File: src/rtl/audio_gain_stage_if.sv
// Sample/gain bus between the I2S data interface and the gain stage.
// master drives samples and gains; slave is the gain stage itself.
interface audio_gain_stage_if #(
  parameter int unsigned DATA_W = 24,
  parameter int unsigned GAIN_W = 8
);
  logic [DATA_W-1:0] audio_l_in;
  logic [DATA_W-1:0] audio_r_in;
  logic              new_sample;
  logic [GAIN_W-1:0] gain_l;
  logic [GAIN_W-1:0] gain_r;
  logic              mute;
  logic [DATA_W-1:0] audio_l_out;
  logic [DATA_W-1:0] audio_r_out;
  logic              out_valid;
  logic              clip_l;
  logic              clip_r;
  logic              overrun;

  modport master (
    output audio_l_in, audio_r_in, new_sample, gain_l, gain_r, mute,
    input  audio_l_out, audio_r_out, out_valid, clip_l, clip_r, overrun
  );

  modport slave (
    input  audio_l_in, audio_r_in, new_sample, gain_l, gain_r, mute,
    output audio_l_out, audio_r_out, out_valid, clip_l, clip_r, overrun
  );
endinterface

File: src/rtl/audio_gain_stage.sv
// Ramped stereo gain stage with mute and saturation; one multiplier is
// time-shared between the left and right channels by a five-state FSM.
module audio_gain_stage #(
  parameter int unsigned DATA_W    = 24,
  parameter int unsigned GAIN_W    = 8,
  parameter int unsigned RAMP_STEP = 4
) (
  input logic               i_clk,
  input logic               i_rst,
  audio_gain_stage_if.slave io_agc
);

  localparam int unsigned ProdW = DATA_W + GAIN_W + 1;
  localparam int unsigned FracW = GAIN_W - 1;

  typedef enum logic [2:0] {StIdle, StRamp, StMulL, StMulR, StDone} state_e;

  state_e r_state, w_state_d;

  logic [DATA_W-1:0] r_smp_l, r_smp_r;
  logic [GAIN_W-1:0] r_cur_l, r_cur_r;
  logic [DATA_W-1:0] r_res_l, r_res_r;
  logic              r_cl_l, r_cl_r;
  logic [DATA_W-1:0] r_out_l, r_out_r;
  logic              r_out_valid, r_clip_l, r_clip_r, r_overrun;

  logic [GAIN_W-1:0]       w_tgt_l, w_tgt_r;
  logic signed [ProdW-1:0] w_mul_a, w_mul_b, w_prod, w_shift;
  logic [ProdW-DATA_W:0]   w_hi;
  logic                    w_ovf;
  logic [DATA_W-1:0]       w_sat;

  // Move cur toward tgt by at most RAMP_STEP; the extra bit keeps 0 and 255 from wrapping.
  function automatic logic [GAIN_W-1:0] ramp_gain(input logic [GAIN_W-1:0] cur,
                                                  input logic [GAIN_W-1:0] tgt);
    logic [GAIN_W:0]   cur_x, tgt_x, step_x;
    logic [GAIN_W-1:0] res;
    cur_x  = {1'b0, cur};
    tgt_x  = {1'b0, tgt};
    step_x = (GAIN_W+1)'(RAMP_STEP);
    res    = cur;
    if (cur_x < tgt_x) begin
      res = (cur_x + step_x >= tgt_x) ? tgt : cur + GAIN_W'(RAMP_STEP);
    end else if (cur_x > tgt_x) begin
      res = (cur_x >= tgt_x + step_x) ? cur - GAIN_W'(RAMP_STEP) : tgt;
    end
    return res;
  endfunction

  assign w_tgt_l = io_agc.mute ? '0 : io_agc.gain_l;
  assign w_tgt_r = io_agc.mute ? '0 : io_agc.gain_r;

  always_comb begin
    w_state_d = r_state;
    unique case (r_state)
      StIdle:  if (io_agc.new_sample) w_state_d = StRamp;
      StRamp:  w_state_d = StMulL;
      StMulL:  w_state_d = StMulR;
      StMulR:  w_state_d = StDone;
      StDone:  w_state_d = StIdle;
      default: w_state_d = StIdle;
    endcase
  end

  // Shared multiplier: sample sign-extended, gain zero-extended (Q1.7 is unsigned).
  always_comb begin
    w_mul_a = '0;
    w_mul_b = '0;
    if (r_state == StMulR) begin
      w_mul_a = {{(ProdW-DATA_W){r_smp_r[DATA_W-1]}}, r_smp_r};
      w_mul_b = {{(ProdW-GAIN_W){1'b0}}, r_cur_r};
    end else begin
      w_mul_a = {{(ProdW-DATA_W){r_smp_l[DATA_W-1]}}, r_smp_l};
      w_mul_b = {{(ProdW-GAIN_W){1'b0}}, r_cur_l};
    end
  end

  assign w_prod  = w_mul_a * w_mul_b;
  assign w_shift = w_prod >>> FracW;
  // Result fits only if every bit above the output sign bit matches it.
  assign w_hi    = w_shift[ProdW-1:DATA_W-1];
  assign w_ovf   = !((&w_hi) || !(|w_hi));
  assign w_sat   = !w_ovf ? w_shift[DATA_W-1:0] :
                   w_shift[ProdW-1] ? {1'b1, {(DATA_W-1){1'b0}}} : {1'b0, {(DATA_W-1){1'b1}}};

  always_ff @(posedge i_clk) begin
    if (i_rst) begin
      r_state     <= StIdle;
      r_smp_l     <= '0;
      r_smp_r     <= '0;
      r_cur_l     <= '0;
      r_cur_r     <= '0;
      r_res_l     <= '0;
      r_res_r     <= '0;
      r_cl_l      <= 1'b0;
      r_cl_r      <= 1'b0;
      r_out_l     <= '0;
      r_out_r     <= '0;
      r_out_valid <= 1'b0;
      r_clip_l    <= 1'b0;
      r_clip_r    <= 1'b0;
      r_overrun   <= 1'b0;
    end else begin
      r_state     <= w_state_d;
      r_out_valid <= 1'b0;
      r_clip_l    <= 1'b0;
      r_clip_r    <= 1'b0;
      if (r_state != StIdle && io_agc.new_sample) r_overrun <= 1'b1;
      unique case (r_state)
        StIdle: begin
          if (io_agc.new_sample) begin
            r_smp_l <= io_agc.audio_l_in;
            r_smp_r <= io_agc.audio_r_in;
          end
        end
        StRamp: begin
          r_cur_l <= ramp_gain(r_cur_l, w_tgt_l);
          r_cur_r <= ramp_gain(r_cur_r, w_tgt_r);
        end
        StMulL: begin
          r_res_l <= w_sat;
          r_cl_l  <= w_ovf;
        end
        StMulR: begin
          r_res_r <= w_sat;
          r_cl_r  <= w_ovf;
        end
        StDone: begin
          r_out_l     <= r_res_l;
          r_out_r     <= r_res_r;
          r_out_valid <= 1'b1;
          r_clip_l    <= r_cl_l;
          r_clip_r    <= r_cl_r;
        end
        default: ;
      endcase
    end
  end

  assign io_agc.audio_l_out = r_out_l;
  assign io_agc.audio_r_out = r_out_r;
  assign io_agc.out_valid   = r_out_valid;
  assign io_agc.clip_l      = r_clip_l;
  assign io_agc.clip_r      = r_clip_r;
  assign io_agc.overrun     = r_overrun;

endmodule
File: src/flat_wrapper.sv
// flat-port wrapper written by rule: the top's interface ports become plain ports
module audio_gain_stage_flat 
#(
  parameter int unsigned DATA_W    = 24,
  parameter int unsigned GAIN_W    = 8,
  parameter int unsigned RAMP_STEP = 4
)
  (i_clk, i_rst, io_agc_audio_l_in, io_agc_audio_r_in, io_agc_new_sample, io_agc_gain_l, io_agc_gain_r, io_agc_mute, io_agc_audio_l_out, io_agc_audio_r_out, io_agc_out_valid, io_agc_clip_l, io_agc_clip_r, io_agc_overrun);
  audio_gain_stage_if #(.DATA_W(DATA_W), .GAIN_W(GAIN_W)) io_agc_i ();
  input logic i_clk;
  input logic i_rst;
  input wire logic [$bits(io_agc_i.audio_l_in)-1:0] io_agc_audio_l_in;
  input wire logic [$bits(io_agc_i.audio_r_in)-1:0] io_agc_audio_r_in;
  input wire logic [$bits(io_agc_i.new_sample)-1:0] io_agc_new_sample;
  input wire logic [$bits(io_agc_i.gain_l)-1:0] io_agc_gain_l;
  input wire logic [$bits(io_agc_i.gain_r)-1:0] io_agc_gain_r;
  input wire logic [$bits(io_agc_i.mute)-1:0] io_agc_mute;
  output wire logic [$bits(io_agc_i.audio_l_out)-1:0] io_agc_audio_l_out;
  output wire logic [$bits(io_agc_i.audio_r_out)-1:0] io_agc_audio_r_out;
  output wire logic [$bits(io_agc_i.out_valid)-1:0] io_agc_out_valid;
  output wire logic [$bits(io_agc_i.clip_l)-1:0] io_agc_clip_l;
  output wire logic [$bits(io_agc_i.clip_r)-1:0] io_agc_clip_r;
  output wire logic [$bits(io_agc_i.overrun)-1:0] io_agc_overrun;
  assign io_agc_i.audio_l_in = io_agc_audio_l_in;
  assign io_agc_i.audio_r_in = io_agc_audio_r_in;
  assign io_agc_i.new_sample = io_agc_new_sample;
  assign io_agc_i.gain_l = io_agc_gain_l;
  assign io_agc_i.gain_r = io_agc_gain_r;
  assign io_agc_i.mute = io_agc_mute;
  assign io_agc_audio_l_out = io_agc_i.audio_l_out;
  assign io_agc_audio_r_out = io_agc_i.audio_r_out;
  assign io_agc_out_valid = io_agc_i.out_valid;
  assign io_agc_clip_l = io_agc_i.clip_l;
  assign io_agc_clip_r = io_agc_i.clip_r;
  assign io_agc_overrun = io_agc_i.overrun;
  audio_gain_stage #(.DATA_W(DATA_W), .GAIN_W(GAIN_W), .RAMP_STEP(RAMP_STEP)) u_core (.i_clk(i_clk), .i_rst(i_rst), .io_agc(io_agc_i));
endmodule
File: config.mk
export PLATFORM = ihp-sg13g2
export DESIGN_NAME = audio_gain_stage_flat
export DESIGN_NICKNAME = d
export VERILOG_FILES = /design/src/rtl/audio_gain_stage_if.sv /design/src/rtl/audio_gain_stage.sv /design/src/flat_wrapper.sv
export SDC_FILE = /design/constraint.sdc
export NUM_CORES = 1
export LEC_CHECK = 0
export BUFFER_PORTS_ARGS = -buffer_cell sg13g2_buf_2
export CAP_MARGIN = 30
export CORE_MARGIN = 30
export CORE_UTILIZATION = 50
export DETAILED_ROUTE_END_ITERATION = 8
export PLACE_DENSITY_LB_ADDON = 0.15
export SETUP_SLACK_MARGIN = 0.3
export SYNTH_ARGS = -nofsm -noshare
export SYNTH_HDL_FRONTEND = slang
export SYNTH_SLANG_ARGS = --single-unit
File: constraint.sdc
create_clock -name i_clk -period 3.6 [get_ports i_clk]
set_input_delay 0.72 -clock i_clk [delete_from_list [all_inputs] [get_ports i_clk]]
set_output_delay 0.72 -clock i_clk [all_outputs]
set_load 0.02 [all_outputs]
File: ihp-sg13g2_excerpts/config.mk
# Excerpt of ihp-sg13g2/config.mk
# The design's config.mk overrides what is set with ?=.
export DONT_USE_CELLS += \
sg13g2_lgcp_1 \
sg13g2_sighold \
sg13g2_slgcp_1 \
sg13g2_dfrbp_2
export IO_PLACER_V ?= Metal2
export IO_PLACER_H ?= Metal3
export CORE_MARGIN ?= 17.5
export PLACE_DENSITY ?= 0.65
export MIN_ROUTING_LAYER    ?= Metal2
export MAX_ROUTING_LAYER    ?= Metal5
File: ihp-sg13g2_excerpts/tech.lef
# Excerpt of ihp-sg13g2/lef/sg13g2_tech.lef
LAYER Metal1
  TYPE ROUTING ;
  DIRECTION HORIZONTAL ;
  PITCH 0.42 ;
  WIDTH 0.16 ;
END Metal1
LAYER Metal2
  TYPE ROUTING ;
  DIRECTION VERTICAL ;
  PITCH 0.48 ;
  WIDTH 0.20 ;
END Metal2
LAYER Metal3
  TYPE ROUTING ;
  DIRECTION HORIZONTAL ;
  PITCH 0.42 ;
  WIDTH 0.20 ;
END Metal3
LAYER Metal4
  TYPE ROUTING ;
  DIRECTION VERTICAL ;
  PITCH 0.48 ;
  WIDTH 0.20 ;
END Metal4
LAYER Metal5
  TYPE ROUTING ;
  DIRECTION HORIZONTAL ;
  PITCH 0.42 ;
  WIDTH 0.20 ;
END Metal5
# Excerpt of ihp-sg13g2/lef/sg13g2_stdcell.lef
SITE CoreSite
  CLASS CORE ;
  SIZE 0.48 BY 3.78 ;
END CoreSite
File: ihp-sg13g2_excerpts/setRC.tcl
# Excerpt of ihp-sg13g2/setRC.tcl
# kohm/um and pF/um, for estimates until the routed wires are extracted.
set_layer_rc -layer Metal2 -resistance 2.53519E-03 -capacitance 1.69121E-04
set_layer_rc -layer Metal3 -resistance 1.54329E-03 -capacitance 1.82832E-04
set_layer_rc -layer Metal4 -resistance 6.31424E-04 -capacitance 1.66454E-04
set_layer_rc -layer Metal5 -resistance 6.84051E-04 -capacitance 8.57431E-05
set_wire_rc -signal -resistance 2.07259E-03 -capacitance 1.73072E-04
set_wire_rc -clock -resistance 2.48603E-03 -capacitance 1.44812E-04
File: ihp-sg13g2_excerpts/cells.lib
/* Parts of the Liberty data used for synthesis and timing (excerpt, values as in the source).
   Cells: for some kinds of gate, the type with the most total area after synthesis of the first
   run. Some cells of the worst setup path after synthesis of the first run are included. Delay
   tables are given for some arcs of that path. Where several tables fit an arc's edges, the slowest
   sets its delay; tables that set no delay on this path are left out. The other tables are samples,
   cut to their first index points. Other cells, attributes and tables are omitted. */
/* ihp-sg13g2/lib/sg13g2_stdcell_typ_1p20V_25C.lib */
library (sg13g2_stdcell_typ_1p20V_25C) {
  delay_model : table_lookup;
  capacitive_load_unit (1,pf);
  leakage_power_unit : "1pW";
  time_unit : "1ns";
  voltage_unit : "1V";
  nom_temperature : 25;
  nom_voltage : 1.2;
  operating_conditions (sg13g2_stdcell_typ_1p20V_25C) {
    process : 1;
    temperature : 25;
    voltage : 1.2;
  }
  power_lut_template (POWER_7x7ds1) {
    variable_1 : input_transition_time;
    variable_2 : total_output_net_capacitance;
  }
  lu_table_template (TIMING_DELAY_7x7ds1) {
    variable_1 : input_net_transition;
    variable_2 : total_output_net_capacitance;
  }
  power_lut_template (passive_POWER_7x1ds1) {
    variable_1 : input_transition_time;
  }
  cell (sg13g2_a21o_2) {
    area : 14.5152;
    pin (X) {
      direction : "output";
      function : "((A1*A2)+B1)";
      timing () {
        related_pin : "B1";
        timing_sense : positive_unate;
        timing_type : combinational;
        when : "(A1 * !A2)";
        cell_rise (TIMING_DELAY_7x7ds1) {
          index_1 ("0.0186, 0.0966, 0.174, 0.3294, 0.6408, 1.263, 2.5074");
          index_2 ("0.001, 0.0468, 0.078, 0.1296, 0.216, 0.36, 0.6");
          values ( \
            "0.0559497, 0.12724, 0.17081, 0.242175, 0.36196, 0.560816, 0.892593", \
            "0.0929691, 0.166065, 0.209562, 0.281141, 0.400751, 0.600104, 0.931839", \
            "0.116477, 0.192599, 0.236003, 0.307683, 0.427082, 0.626309, 0.957979", \
            "0.149992, 0.231848, 0.275204, 0.346753, 0.466108, 0.665143, 0.996747", \
            "0.194783, 0.289152, 0.332659, 0.402665, 0.522355, 0.72104, 1.05255", \
            "0.253014, 0.365763, 0.410453, 0.481273, 0.60012, 0.798802, 1.12994", \
            "0.320833, 0.45917, 0.509828, 0.582856, 0.70126, 0.899813, 1.23009" \
          );
        }
      }
    }
    pin (A1) {
      direction : "input";
      capacitance : 0.00289873;
    }
    pin (A2) {
      direction : "input";
      capacitance : 0.00289238;
    }
    pin (B1) {
      direction : "input";
      capacitance : 0.00274853;
    }
  }
  cell (sg13g2_buf_8) {
    area : 23.5872;
    pin (X) {
      direction : "output";
      function : "A";
      timing () {
        related_pin : "A";
        timing_sense : positive_unate;
        timing_type : combinational;
        cell_fall (TIMING_DELAY_7x7ds1) {
          index_1 ("0.0186, 0.0966, 0.174, 0.3294, 0.6408, 1.263, 2.5074");
          index_2 ("0.001, 0.1872, 0.312, 0.5184, 0.864, 1.44, 2.4");
          values ( \
            "0.0630408, 0.128584, 0.164302, 0.222447, 0.319423, 0.480942, 0.749679", \
            "0.100198, 0.166951, 0.202729, 0.260967, 0.357986, 0.519298, 0.787991", \
            "0.124937, 0.193854, 0.229647, 0.287936, 0.384826, 0.546217, 0.814808", \
            "0.160674, 0.234479, 0.270332, 0.328381, 0.425315, 0.58644, 0.855168", \
            "0.209615, 0.292884, 0.329405, 0.386781, 0.483137, 0.643491, 0.912004", \
            "0.270826, 0.368124, 0.405768, 0.465241, 0.5607, 0.720198, 0.98756", \
            "0.347584, 0.465706, 0.509064, 0.569767, 0.666411, 0.82741, 1.09411" \
          );
        }
      }
    }
    pin (A) {
      direction : "input";
      capacitance : 0.00856578;
    }
  }
  cell (sg13g2_dfrbpq_1) {
    area : 48.9888;
    cell_leakage_power : 510.516;
    pin (Q) {
      direction : "output";
      function : "IQ";
    }
    pin (CLK) {
      direction : "input";
      capacitance : 0.00276968;
      internal_power () {
        rise_power (passive_POWER_7x1ds1) {
          index_1 ("0.0186, 0.0966, 0.174");
          values ( \
            "0.0110468, 0.0106605, 0.0106869" \
          );
        }
      }
    }
    pin (D) {
      direction : "input";
      capacitance : 0.00141962;
    }
    pin (RESET_B) {
      direction : "input";
      capacitance : 0.00508666;
    }
    ff (IQ,IQN) {
      clear : "RESET_B'";
      clocked_on : "CLK";
      next_state : "D";
    }
  }
  cell (sg13g2_nand2_1) {
    area : 7.2576;
    cell_leakage_power : 81.2456;
    pin (Y) {
      direction : "output";
      function : "!(A*B)";
      internal_power () {
        related_pin : "B";
        rise_power (POWER_7x7ds1) {
          index_1 ("0.0186, 0.0966");
          index_2 ("0.001, 0.0234, 0.039");
          values ( \
            "0.00191815, 0.00206323, 0.00203896", \
            "0.00176814, 0.00192937, 0.00193448" \
          );
        }
      }
    }
    pin (A) {
      direction : "input";
      capacitance : 0.00288593;
    }
    pin (B) {
      direction : "input";
      capacitance : 0.00297812;
    }
  }
  cell (sg13g2_xnor2_1) {
    area : 14.5152;
    cell_leakage_power : 194.767;
    pin (Y) {
      direction : "output";
      function : "!(A^B)";
      timing () {
        related_pin : "B";
        timing_sense : non_unate;
        timing_type : combinational;
        cell_rise (TIMING_DELAY_7x7ds1) {
          index_1 ("0.0186, 0.0966, 0.174, 0.3294, 0.6408, 1.263, 2.5074");
          index_2 ("0.001, 0.0234, 0.039, 0.0648, 0.108, 0.18, 0.3");
          values ( \
            "0.04714, 0.18021, 0.270233, 0.418857, 0.667403, 1.08137, 1.77114", \
            "0.0754391, 0.216223, 0.306536, 0.455278, 0.70431, 1.11826, 1.80917", \
            "0.0931871, 0.250497, 0.341779, 0.490536, 0.739384, 1.15429, 1.84316", \
            "0.117208, 0.310498, 0.410206, 0.56315, 0.812356, 1.22616, 1.91621", \
            "0.149833, 0.402467, 0.524303, 0.697577, 0.959387, 1.37655, 2.06584", \
            "0.191337, 0.52849, 0.685582, 0.903255, 1.20989, 1.66133, 2.36013", \
            "0.243792, 0.692733, 0.905899, 1.19166, 1.58563, 2.13011, 2.91259" \
          );
        }
      }
    }
    pin (A) {
      direction : "input";
      capacitance : 0.00562179;
    }
    pin (B) {
      direction : "input";
      capacitance : 0.00508831;
    }
  }
}
The excerpt's cells in the synthesized netlist of the first run

Cells by type:

| library cell                  | number | area of all instances (sq um) |
|---|---|---|
| dfrbpq_1                      | 169    | 8279.1 |
| nand2_1                       | 650    | 4717.4 |
| xnor2_1                       | 257    | 3730.4 |
| buf_8                         | 20     | 471.7 |
| a21o_2                        | 2      | 29.0 |
| types not in the excerpt (34) | 2266   | 22698.2 |
| total                         | 3364   | 39925.9 |

Slew, load and delay along the worst setup path after synthesis of the first run

Ideal clock, no wire load.

Path kind: register to register
Launch clock arrival: 0.0000 ns

Arc by arc:

| library cell  | pins     | edge in and out | slew at the input (ns) | fanout | load capacitance (pF) | arc delay (ns) |
|---|---|---|---|---|---|---|
| dfrbpq_1      | CLK to Q | rise to fall    | 0.0000                 | 1      | 0.0084                | 0.1635 |
| buf_8         | A to X   | fall to fall    | 0.0358                 | 8      | 0.0253                | 0.0798 |
| nand3b_1      | A_N to Y | fall to fall    | 0.0256                 | 1      | 0.0036                | 0.0946 |
| buf_4         | A to X   | fall to fall    | 0.0578                 | 6      | 0.0452                | 0.1121 |
| buf_16        | A to X   | fall to fall    | 0.0494                 | 10     | 0.0569                | 0.0878 |
| buf_8         | A to X   | fall to fall    | 0.0275                 | 10     | 0.0554                | 0.0865 |
| buf_8         | A to X   | fall to fall    | 0.0363                 | 10     | 0.0473                | 0.0878 |
| buf_8         | A to X   | fall to fall    | 0.0336                 | 10     | 0.0456                | 0.0859 |
| buf_8         | A to X   | fall to fall    | 0.0329                 | 10     | 0.0388                | 0.0832 |
| buf_8         | A to X   | fall to fall    | 0.0304                 | 10     | 0.0366                | 0.0812 |
| a21oi_1       | A1 to Y  | fall to rise    | 0.0295                 | 6      | 0.0209                | 0.1687 |
| xor2_1        | A to X   | rise to rise    | 0.1979                 | 1      | 0.0051                | 0.1635 |
| (+8 left out) | n/a      | n/a             | n/a                    | n/a    | n/a                   | n/a |
| buf_2         | A to X   | rise to rise    | 0.1034                 | 4      | 0.0140                | 0.1159 |
| and3_2        | C to X   | rise to rise    | 0.0433                 | 3      | 0.0079                | 0.1478 |
| a21o_2        | B1 to X  | rise to rise    | 0.0435                 | 2      | 0.0057                | 0.0751 |
| nand3_1       | B to Y   | rise to fall    | 0.0310                 | 2      | 0.0061                | 0.0884 |
| a221oi_1      | B2 to Y  | fall to rise    | 0.0825                 | 2      | 0.0103                | 0.2147 |
| xnor2_1       | B to Y   | rise to rise    | 0.1983                 | 1      | 0.0087                | 0.1530 |
| buf_8         | A to X   | rise to rise    | 0.1274                 | 7      | 0.0327                | 0.1162 |
| nor2_2        | B to Y   | rise to fall    | 0.0345                 | 1      | 0.0084                | 0.0342 |
| buf_8         | A to X   | fall to fall    | 0.0393                 | 7      | 0.0330                | 0.0842 |
| a21o_1        | A2 to X  | fall to fall    | 0.0285                 | 1      | 0.0084                | 0.1259 |
| buf_8         | A to X   | fall to fall    | 0.0435                 | 10     | 0.0555                | 0.0942 |
| nor3_2        | A to Y   | fall to rise    | 0.0368                 | 1      | 0.0014                | 0.0775 |

Arrival time: 3.6274 ns
Data required time: 3.4743 ns
Setup slack: -0.1531 ns

==> results.cfg, run 1 <==
[yosys]
synth_area_per_cell_um2 = 11.87
synthDistinctLibCells = 39
ys_seq_area_share_pct = 20.74
synth_area_um2 = 39930
dominantRegCellSynth = dfrbpq_1
ys_ff_latch = 169
syn_inst = 3364
yosysWarnings = 1

[placed_design]
dp_hpwl_um = 88410
portBuffers = 119
gp_congestion = 0.5268
dpl_worst_slack_ps = -445.1
placed_cell_area_um2 = 47920

[run_status]
status = finished with violations
violations = max-fanout violations, negative setup slack

[drt]
drc = 0
firstDrtPassIters = 5
via_per_inst = 5.981
drtIter0Drc = 1948
wl_metal2_um = 52870
wl_um = 111500
avgRoutedWirePerCell_um = 24.36
metal3_length_um = 48740
route.vias.total = 27367
postRouteAntennaNets = 0
wl_metal4_um = 9438

[timing]
hold_viol = 0
slew_headroom_pct = 76.69
timing.final.ws_setup_ps = -674.1
finalClockSkew_ps = 8.754
max_freq_ghz = 0.2340
fanout_violations = 1
setup_violations = 48
fin_crit_sh_pct = 118.7
grt_setup_unrepaired = true
worst-slew-pin-transition_ps = 584.5
maxSlewViolCount = 0
fin_crit_ps = 4274

[worst_setup_path]
crit_slowest_cell = a221oi_1
crit_path_max_fanout = 8
crit_type = flip-flop to flip-flop
crit_family = buffers and inverters
max_stage_delay_ps = 280
cp-start-kind = flip-flop
cp_num_buf_inv = 32
crit_required_ps = 3780
critPathArrivalTime_ps = 4450
cp_common_cell = buf_1
endpoint_kind = flip-flop

[floorplanning]
core_um2 = 78950
die_h_um = 342.6
start_util_pct = 50.58
io_pins = 120
nWellTaps = 0
die_w_um = 342.6
die_area_um2 = 117400
row_count = 74

[clock_tree]
numCtsBuffers = 49
clk_latency_ps = 300
cts_tree = done
htree_levels = 5
cts_hold_buffers = 0
clk_path_buf_depth = 3
cts-root-buf = buf_16
clock-sinks = 169
path_clk_slew_ps = 30

[run]
drv_cap = 0

[layout]
fillers = 4248
syn_to_final_growth_pct = 30.62
finish.net_count = 4637
fin_area_um2 = 52160
antenna_cells = 0
final_cell_mix = 984 x buf_1, 633 x nand2_1, 287 x buf_2, 275 x o21ai_1, 257 x xnor2_1
final_common_cell = buf_1
drive_above_1_share_pct = 12.13

[power_and_ir_drop]
power_density_nw_per_um2 = 126.0
power.leakage_nw = 1983
ir_drop_mv = 10.63

[global_route]
grt.total_usage_pct = 11.99
globalRouteOverflowTotal = 0
grt_pass1_vias = 26079
grt_busiest_layer = Metal2
grtUsagemetal2_pct = 28.91
gr-usage-metal4_pct = 0.9409
grt_max_degree = 17
grt_pass1_wl_um = 170000
grt_util_metal3_pct = 19.07
antenna_found_initial = 0

[hold_path]
min_path_type = flip-flop to flip-flop
[cell usage after synthesis (all sizes together), types with 4 or more instances]
master	count	share of area [%]
nand2	650	12
buf	391	9.3
a21oi	280	6.5
o21ai	275	6.2
nor2	268	4.9
xnor2	257	9.3
dfrbpq	169	21
mux2	131	6.0
and2	108	2.5
xor2	101	3.7
a22oi	95	2.6
nand3	78	1.8
nor3	72	2.0
inv	71	0.97
nand4	71	1.9
nand2b	67	1.5
or2	63	1.4
a221oi	59	2.1
a21o	42	1.3
nor2b	36	0.83
nand3b	26	0.83
and3	19	0.60
or3	15	0.48
nor4	13	0.38
and4	4	0.15
[final cells by class]
type	instances	area (um2)	share of cell area [%]
inverter	71	386.5	0.7410
clock inverter	9	48.99	0.09393
timing repair buffer	1377	12150	23.29
sequential	169	8286	15.89
clock buffer	49	2223	4.261
multi-input combinational	2732	27840	53.37
tie	169	1227	2.352
[registers in the layout, summed over array words and instances (netlist names), 8 cells and up]
register and count:
u_core.r_cur_r 8, u_core.io_agc.audio_l_out 24, u_core.r_res_l 24, u_core.r_cur_l 8, u_core.r_smp_r 24, u_core.r_smp_l 24
u_core.r_res_r 24, u_core.io_agc.audio_r_out 24
[worst reg2reg max path: cells and delay by family, from the launching register on]
family,cells,stage delay [ps]
multiplexers,1,120
AO/OA/AOI/OAI,3,520
XOR/XNOR,1,140
AND/OR/NAND/NOR,8,720
flip-flops,1,180
buffers and inverters,32,2480
[kinds of logic (layout without fill, tap and decap cells)]
kind of cell / count (synthesis) / after routing / share of synthesized area [%]
flops: 169 / 169 / 20.74
xor+xnor: 358 / 358 / 13.02
compound gates: 751 / 751 / 18.80
simple gates: 1491 / 1491 / 31.11
other cells: 1 / 169 / 0.01818
mux: 132 / 132 / 6.049
buf+inv: 462 / 1506 / 10.27
[report_power, final]
part,internal (mW),total (mW),switching [mW]
sequential,2.66,2.71,0.0569
clock,1.98,2.80,0.815
combinational,0.447,1.06,0.612
total,5.08,6.57,1.48
[routing by layer]
layer | part of all wire [%] | up-vias
Metal5 | 0.37 | -
Metal4 | 8.5 | 37
Metal3 | 44 | 1436
Metal2 | 47 | 12255
Metal1 | - | 13639
[path summary, 6_finish.rpt]
check                                       from                         endpoint  slack, ps  depth (start not counted)
hold / removal        u_core.r_cl_r$_SDFFE_PP0P_  u_core.io_agc.clip_r$_SDFF_PP0_        280                          1
setup / recovery  u_core.r_state[2]$_SDFFE_PP0P_   u_core.r_res_r[0]$_SDFFE_PP0P_       -670                         45
hold reg to reg       u_core.r_cl_r$_SDFFE_PP0P_  u_core.io_agc.clip_r$_SDFF_PP0_        280                          1
setup reg to reg  u_core.r_state[2]$_SDFFE_PP0P_   u_core.r_res_r[0]$_SDFFE_PP0P_       -670                         45
[stage by stage]
step	hold WS, ps	power [mW]	util [%]	TNS [ps]	cells
2_1_floorplan	254.5	3.344	-	-339.4	3532
3_3_place_gp	274.1	3.657	60.70	-10580	4358
3_5_place_dp	277.8	3.686	60.70	-19230	4358
4_1_cts	255.5	6.525	65.10	-10770	4544
5_1_grt	292.7	6.786	66.06	-35820	4576
6_report	280.3	6.571	66.06	-22630	4576
[repair_timing]
| action | in CTS | in global routing |
|---|---|---|
| cloned | 0 | 0 |
| gates resized for setup | 53 | 101 |
| pin swaps | 62 | 74 |
| setup endpoints to repair | 48 | 51 |
| setup buffers | 128 | 32 |
| hold endpoints to repair | 0 | 0 |
No activity file was read; power rests on OpenSTA's default activity.
==> inputs of run 2 (changes only) <==
--- a/config.mk
+++ b/config.mk
@@ -9,3 +9,3 @@
 export CAP_MARGIN = 30
-export CORE_MARGIN = 30
+export CORE_MARGIN = 20
 export CORE_UTILIZATION = 50
--- a/constraint.sdc
+++ b/constraint.sdc
@@ -3,2 +3,2 @@
 set_output_delay 0.72 -clock i_clk [all_outputs]
-set_load 0.02 [all_outputs]
+set_load 0.005 [all_outputs]
==> run 2 against run 1 <==
Compared with the run above:
- the run still ends with max-fanout violations, negative setup slack unresolved
- utilization decreased by 1.1 points
- critical path type unchanged
- via count decreased by 4.5%
- global-route usage increased by 0.82 points
- critical endpoint is now u_core.r_res_r[10]$_SDFFE_PP0P_
- sequential share of layout area increased by 0.26 points
- die area decreased by 11%
- non-clock buffer count decreased by 75
- final cell count decreased by 1.6%
- register-to-register slack improved by 240 ps
- routed wire length decreased by 7.5%
==> results.cfg, run 2 (synthesis results as in run 1) <==
[run_status]
status = finished with violations
violations = max-fanout violations, negative setup slack

[drt]
wl_metal2_um = 51050
drc = 0
postRouteAntennaNets = 0
metal3_length_um = 45780
wl_um = 103200
route.vias.total = 26126
via_per_inst = 5.804
wl_metal4_um = 6193
drtIter0Drc = 1807
firstDrtPassIters = 5
avgRoutedWirePerCell_um = 22.92

[clock_tree]
numCtsBuffers = 49
clk_path_buf_depth = 3
htree_levels = 5
path_clk_slew_ps = 20
cts_tree = done
cts-root-buf = buf_16
cts_hold_buffers = 0
clock-sinks = 169
clk_latency_ps = 300

[placed_design]
placed_cell_area_um2 = 48130
dp_hpwl_um = 85670
portBuffers = 119
dpl_worst_slack_ps = -614.4
gp_congestion = 0.5232

[worst_setup_path]
cp_common_cell = buf_2
crit_required_ps = 3780
cp_num_buf_inv = 8
cp-start-kind = flip-flop
crit_path_max_fanout = 5
crit_type = flip-flop to flip-flop
crit_slowest_cell = mux2_2
max_stage_delay_ps = 230
crit_family = compound AO/OA/AOI/OAI gates
endpoint_kind = flip-flop
critPathArrivalTime_ps = 4210

[layout]
final_cell_mix = 939 x buf_1, 639 x nand2_1, 275 x o21ai_1, 266 x buf_2, 259 x a21oi_1
finish.net_count = 4562
antenna_cells = 0
final_core_util_pct = 64.94
final_common_cell = buf_1
fin_area_um2 = 51270
drive_above_1_share_pct = 11.13
syn_to_final_growth_pct = 28.40

[power_and_ir_drop]
total_power_mw = 6.500
ir_drop_mv = 4.882
power_density_nw_per_um2 = 126.8
power.leakage_nw = 2023

[global_route]
antenna_found_initial = 0
grt_pass1_vias = 25505
grt_pass1_wl_um = 161600
globalRouteOverflowTotal = 0
grt.total_usage_pct = 12.81
grt_max_degree = 17

[timing]
fin_crit_ps = 4031
setup_violations = 48
fanout_violations = 1
hold_viol = 0
finalClockSkew_ps = 11.84
worst-slew-pin-transition_ps = 489.1
slew_headroom_pct = 80.49
grt_setup_unrepaired = true
final.setup.tns_ps = -18940
maxSlewViolCount = 0
max_freq_ghz = 0.2481
fin_crit_sh_pct = 112.0
timing.final.ws_setup_ps = -430.8

[floorplanning]
die_area_um2 = 104100
io_pins = 120
die_h_um = 322.6
core_um2 = 78950
die_w_um = 322.6
row_count = 74
start_util_pct = 50.58
nWellTaps = 0

[run]
drv_cap = 0

[hold_path]
min_path_type = flip-flop to flip-flop
[run 2: changes by cell type in the layout (fill, tap and decap cells not counted), moves of 4 or more]
cell      before  now
buf_1        984  939
buf_2        287  266
buf_8         75   68
dfrbpq_1     165  169
dfrbpq_2       4    0
nand2_1      633  639
nand2_2       17   11
nor2_1       245  253
nor2_2        23   15
[run 2: final cells by class]
| type | instances | area (um2) |
|---|---|---|
| Multi-Input combinational cell | 2732 | 27760 |
| Fill cell | 4323 | 27680 |
| Timing Repair Buffer | 1302 | 11350 |
| Sequential cell | 169 | 8279 |
| Clock buffer | 49 | 2223 |
| Tie cell | 169 | 1227 |
| Inverter | 71 | 388.3 |
| Clock inverter | 9 | 48.99 |
[run 2: final timing paths]
check                                                     from                               to  slack [ps]  cells after the start
worst min-delay path                u_core.r_cl_l$_SDFFE_PP0P_  u_core.io_agc.clip_l$_SDFF_PP0_         280                      1
worst max register to register  u_core.r_state[2]$_SDFFE_PP0P_  u_core.r_res_r[10]$_SDFFE_PP0P_        -430                     30
worst max-delay path            u_core.r_state[2]$_SDFFE_PP0P_  u_core.r_res_r[10]$_SDFFE_PP0P_        -430                     30
worst min register to register      u_core.r_cl_l$_SDFFE_PP0P_  u_core.io_agc.clip_l$_SDFF_PP0_         280                      1
[run 2: per-stage QoR]
stage,hold WS (ps),instances
6_report,283.7,4501
5_1_grt,295.2,4501
4_1_cts,259.4,4489
3_5_place_dp,274.9,4384
3_3_place_gp,274.8,4383
2_1_floorplan,254.5,3532
[run 2: metal layers]
layer / vias to the layer above / GRT usage (%) / share of wire [%]
Metal1: 13502 / - / -
Metal2: 11568 / 31.17 / 49
Metal3: 1029 / 20.77 / 44
Metal5: - / 0 / 0.13
Metal4: 27 / 0.3500 / 6.0
[run 2: report_power, final]
group / switching, mW / internal, mW
sequential: 0.0537 / 2.66
clock: 0.793 / 1.98
combinational: 0.590 / 0.425
[run 2: repair_timing]
| action | in CTS | in global routing |
|---|---|---|
| setup buffers | 47 | 12 |
| gates resized for setup | 35 | 50 |
| pin swaps | 43 | 42 |
| setup endpoints to repair | 48 | 50 |
==> inputs of run 3 (changes only) <==
- CORE_ASPECT_RATIO: unset -> 1.25
- PLACE_DENSITY: unset -> 0.7
- PLACE_DENSITY_LB_ADDON: 0.15 -> unset
==> run 3 against run 2 <==
Compared with the run above:
- global-route usage is 0.33 points higher
- flip-flop and latch count stayed put
- the run still ends with max-fanout violations, negative setup slack unresolved
- fmax is 3.8% lower
- die area is 0.13% higher
- total power is 0.29% higher
- clock-buffer cell count stayed put
- sequential share of layout area is 0.22 points lower
- critical path depth is 19 higher
- worst hold slack better by 4.1 ps
- register-to-register slack worse by 160 ps
- non-clock buffer count is 44 higher
- routed wire length is 3.5% higher
==> results.cfg, run 3 (synthesis results as in run 1) <==
[run_status]
status = finished with violations
violations = max-fanout violations, negative setup slack

[global_route]
grt_pass1_wl_um = 166200
grt.total_usage_pct = 13.14
grt_max_degree = 17
antenna_found_initial = 0
globalRouteOverflowTotal = 0
grt_pass1_vias = 25744

[floorplanning]
die_h_um = 356.0
nWellTaps = 0
start_util_pct = 51.02
die_area_um2 = 104200
die_w_um = 292.8
core_um2 = 78260
row_count = 82
io_pins = 120

[timing]
slew_headroom_pct = 78.63
fin_crit_ps = 4188
setup_violations = 48
fanout_violations = 1
worst-slew-pin-transition_ps = 535.7
finalClockSkew_ps = 12.22
timing.final.ws_setup_ps = -588.3
grt_setup_unrepaired = true
final.setup.tns_ps = -22880
hold_viol = 0
maxSlewViolCount = 0
fin_crit_sh_pct = 116.3
max_freq_ghz = 0.2388

[drt]
firstDrtPassIters = 5
drc = 0
avgRoutedWirePerCell_um = 23.50
wl_um = 106800
route.vias.total = 27342
via_per_inst = 6.016
postRouteAntennaNets = 0
drtIter0Drc = 2021

[power_and_ir_drop]
power.leakage_nw = 1973
power_density_nw_per_um2 = 125.4
ir_drop_mv = 6.040
total_power_mw = 6.518

[placed_design]
dp_hpwl_um = 86160
portBuffers = 119
dpl_worst_slack_ps = -554.1
placed_cell_area_um2 = 47870
gp_congestion = 0.5326

[worst_setup_path]
cp_common_cell = buf_1
crit_slowest_cell = dfrbpq_1
critPathArrivalTime_ps = 4350
max_stage_delay_ps = 170
endpoint_kind = flip-flop
crit_path_max_fanout = 7
cp-start-kind = flip-flop
crit_required_ps = 3760
crit_type = flip-flop to flip-flop

[clock_tree]
clk_path_buf_depth = 3
cts_tree = done
cts-root-buf = buf_16
clk_latency_ps = 300
cts_hold_buffers = 0
numCtsBuffers = 49
path_clk_slew_ps = 30
clock-sinks = 169
htree_levels = 5

[layout]
syn_to_final_growth_pct = 30.21
multi_input_area_um2 = 27910
final_cell_mix = 965 x buf_1, 633 x nand2_1, 275 x o21ai_1, 273 x buf_2
drive_above_1_share_pct = 12.30
finish.net_count = 4606
antenna_cells = 0
fillers = 4065
final_common_cell = buf_1
fin_area_um2 = 51990
register_area_um2 = 8281

[hold_path]
min_path_type = flip-flop to flip-flop

[run]
drv_cap = 0
-- run 3: cell types whose count changed in the layout (fill, tap and decap cells not counted), moves of 7 or more --
cell    previous run  this run
nor2_2            15        33
nor2_1           253       235
buf_1            939       965
buf_4             26        34
buf_2            266       273
-- run 3: report_power, final --
part | total (mW) | internal [mW] | switching (mW)
Combinational | 1.04 | 0.431 | 0.605
Sequential | 2.71 | 2.66 | 0.0518
Clock | 2.77 | 1.98 | 0.793
-- run 3: critical path, delay by kind of cell, from the launching register on --
family | cells | cell delay [ps]
XOR/XNOR | 1 | 150
buffers and inverters | 35 | 2510
flip-flops | 1 | 170
multiplexers | 2 | 230
AND/OR/NAND/NOR | 11 | 970
-- run 3: path summary, 6_finish.rpt --
| check | start | to | slack, ps | cells past startpoint |
|---|---|---|---|---|
| max | u_core.r_state[2]$_SDFFE_PP0P_ | u_core.r_res_r[0]$_SDFFE_PP0P_ | -590 | 49 |
| min reg2reg | u_core.r_cl_r$_SDFFE_PP0P_ | u_core.io_agc.clip_r$_SDFF_PP0_ | 290 | 1 |
| max reg2reg | u_core.r_state[2]$_SDFFE_PP0P_ | u_core.r_res_r[0]$_SDFFE_PP0P_ | -590 | 49 |
| min | u_core.r_cl_r$_SDFFE_PP0P_ | u_core.io_agc.clip_r$_SDFF_PP0_ | 290 | 1 |
-- run 3: timing repair --
item                                   CTS  global route
resized for setup                       85            85
setup buffers                           96            29
pin swaps                               94            58
setup endpoints to repair               48            49
endpoints found under the hold margin    0             0
-- run 3: area by class of cell --
type	count	share of cell area, %
clock buffers	49	4.275
clock inverters	9	0.09422
inverters	71	0.7433
multi-input cells	2732	53.69
flip-flops and latches	169	15.93
tie cells	169	2.359
repair buffers	1346	22.92
-- run 3: metrics by stage --
stage                     util [%]  hold slack [ps]  std cells
after floorplan                  -            254.5       3532
after global placement       61.17            281.4       4361
after detailed placement     61.18            288.3       4362
after CTS                    65.56            252.3       4516
after global routing         66.44            289.9       4545
final                        66.44            287.8       4545
-- run 3: metal layers --
layer | vias to the layer above | track usage (%) | wire (um)
Metal5 | - | 0 | 164
Metal4 | 32 | 1.301 | 11000
Metal3 | 1603 | 19.07 | 42730
Metal2 | 12132 | 33.80 | 52920
Metal1 | 13575 | - | -
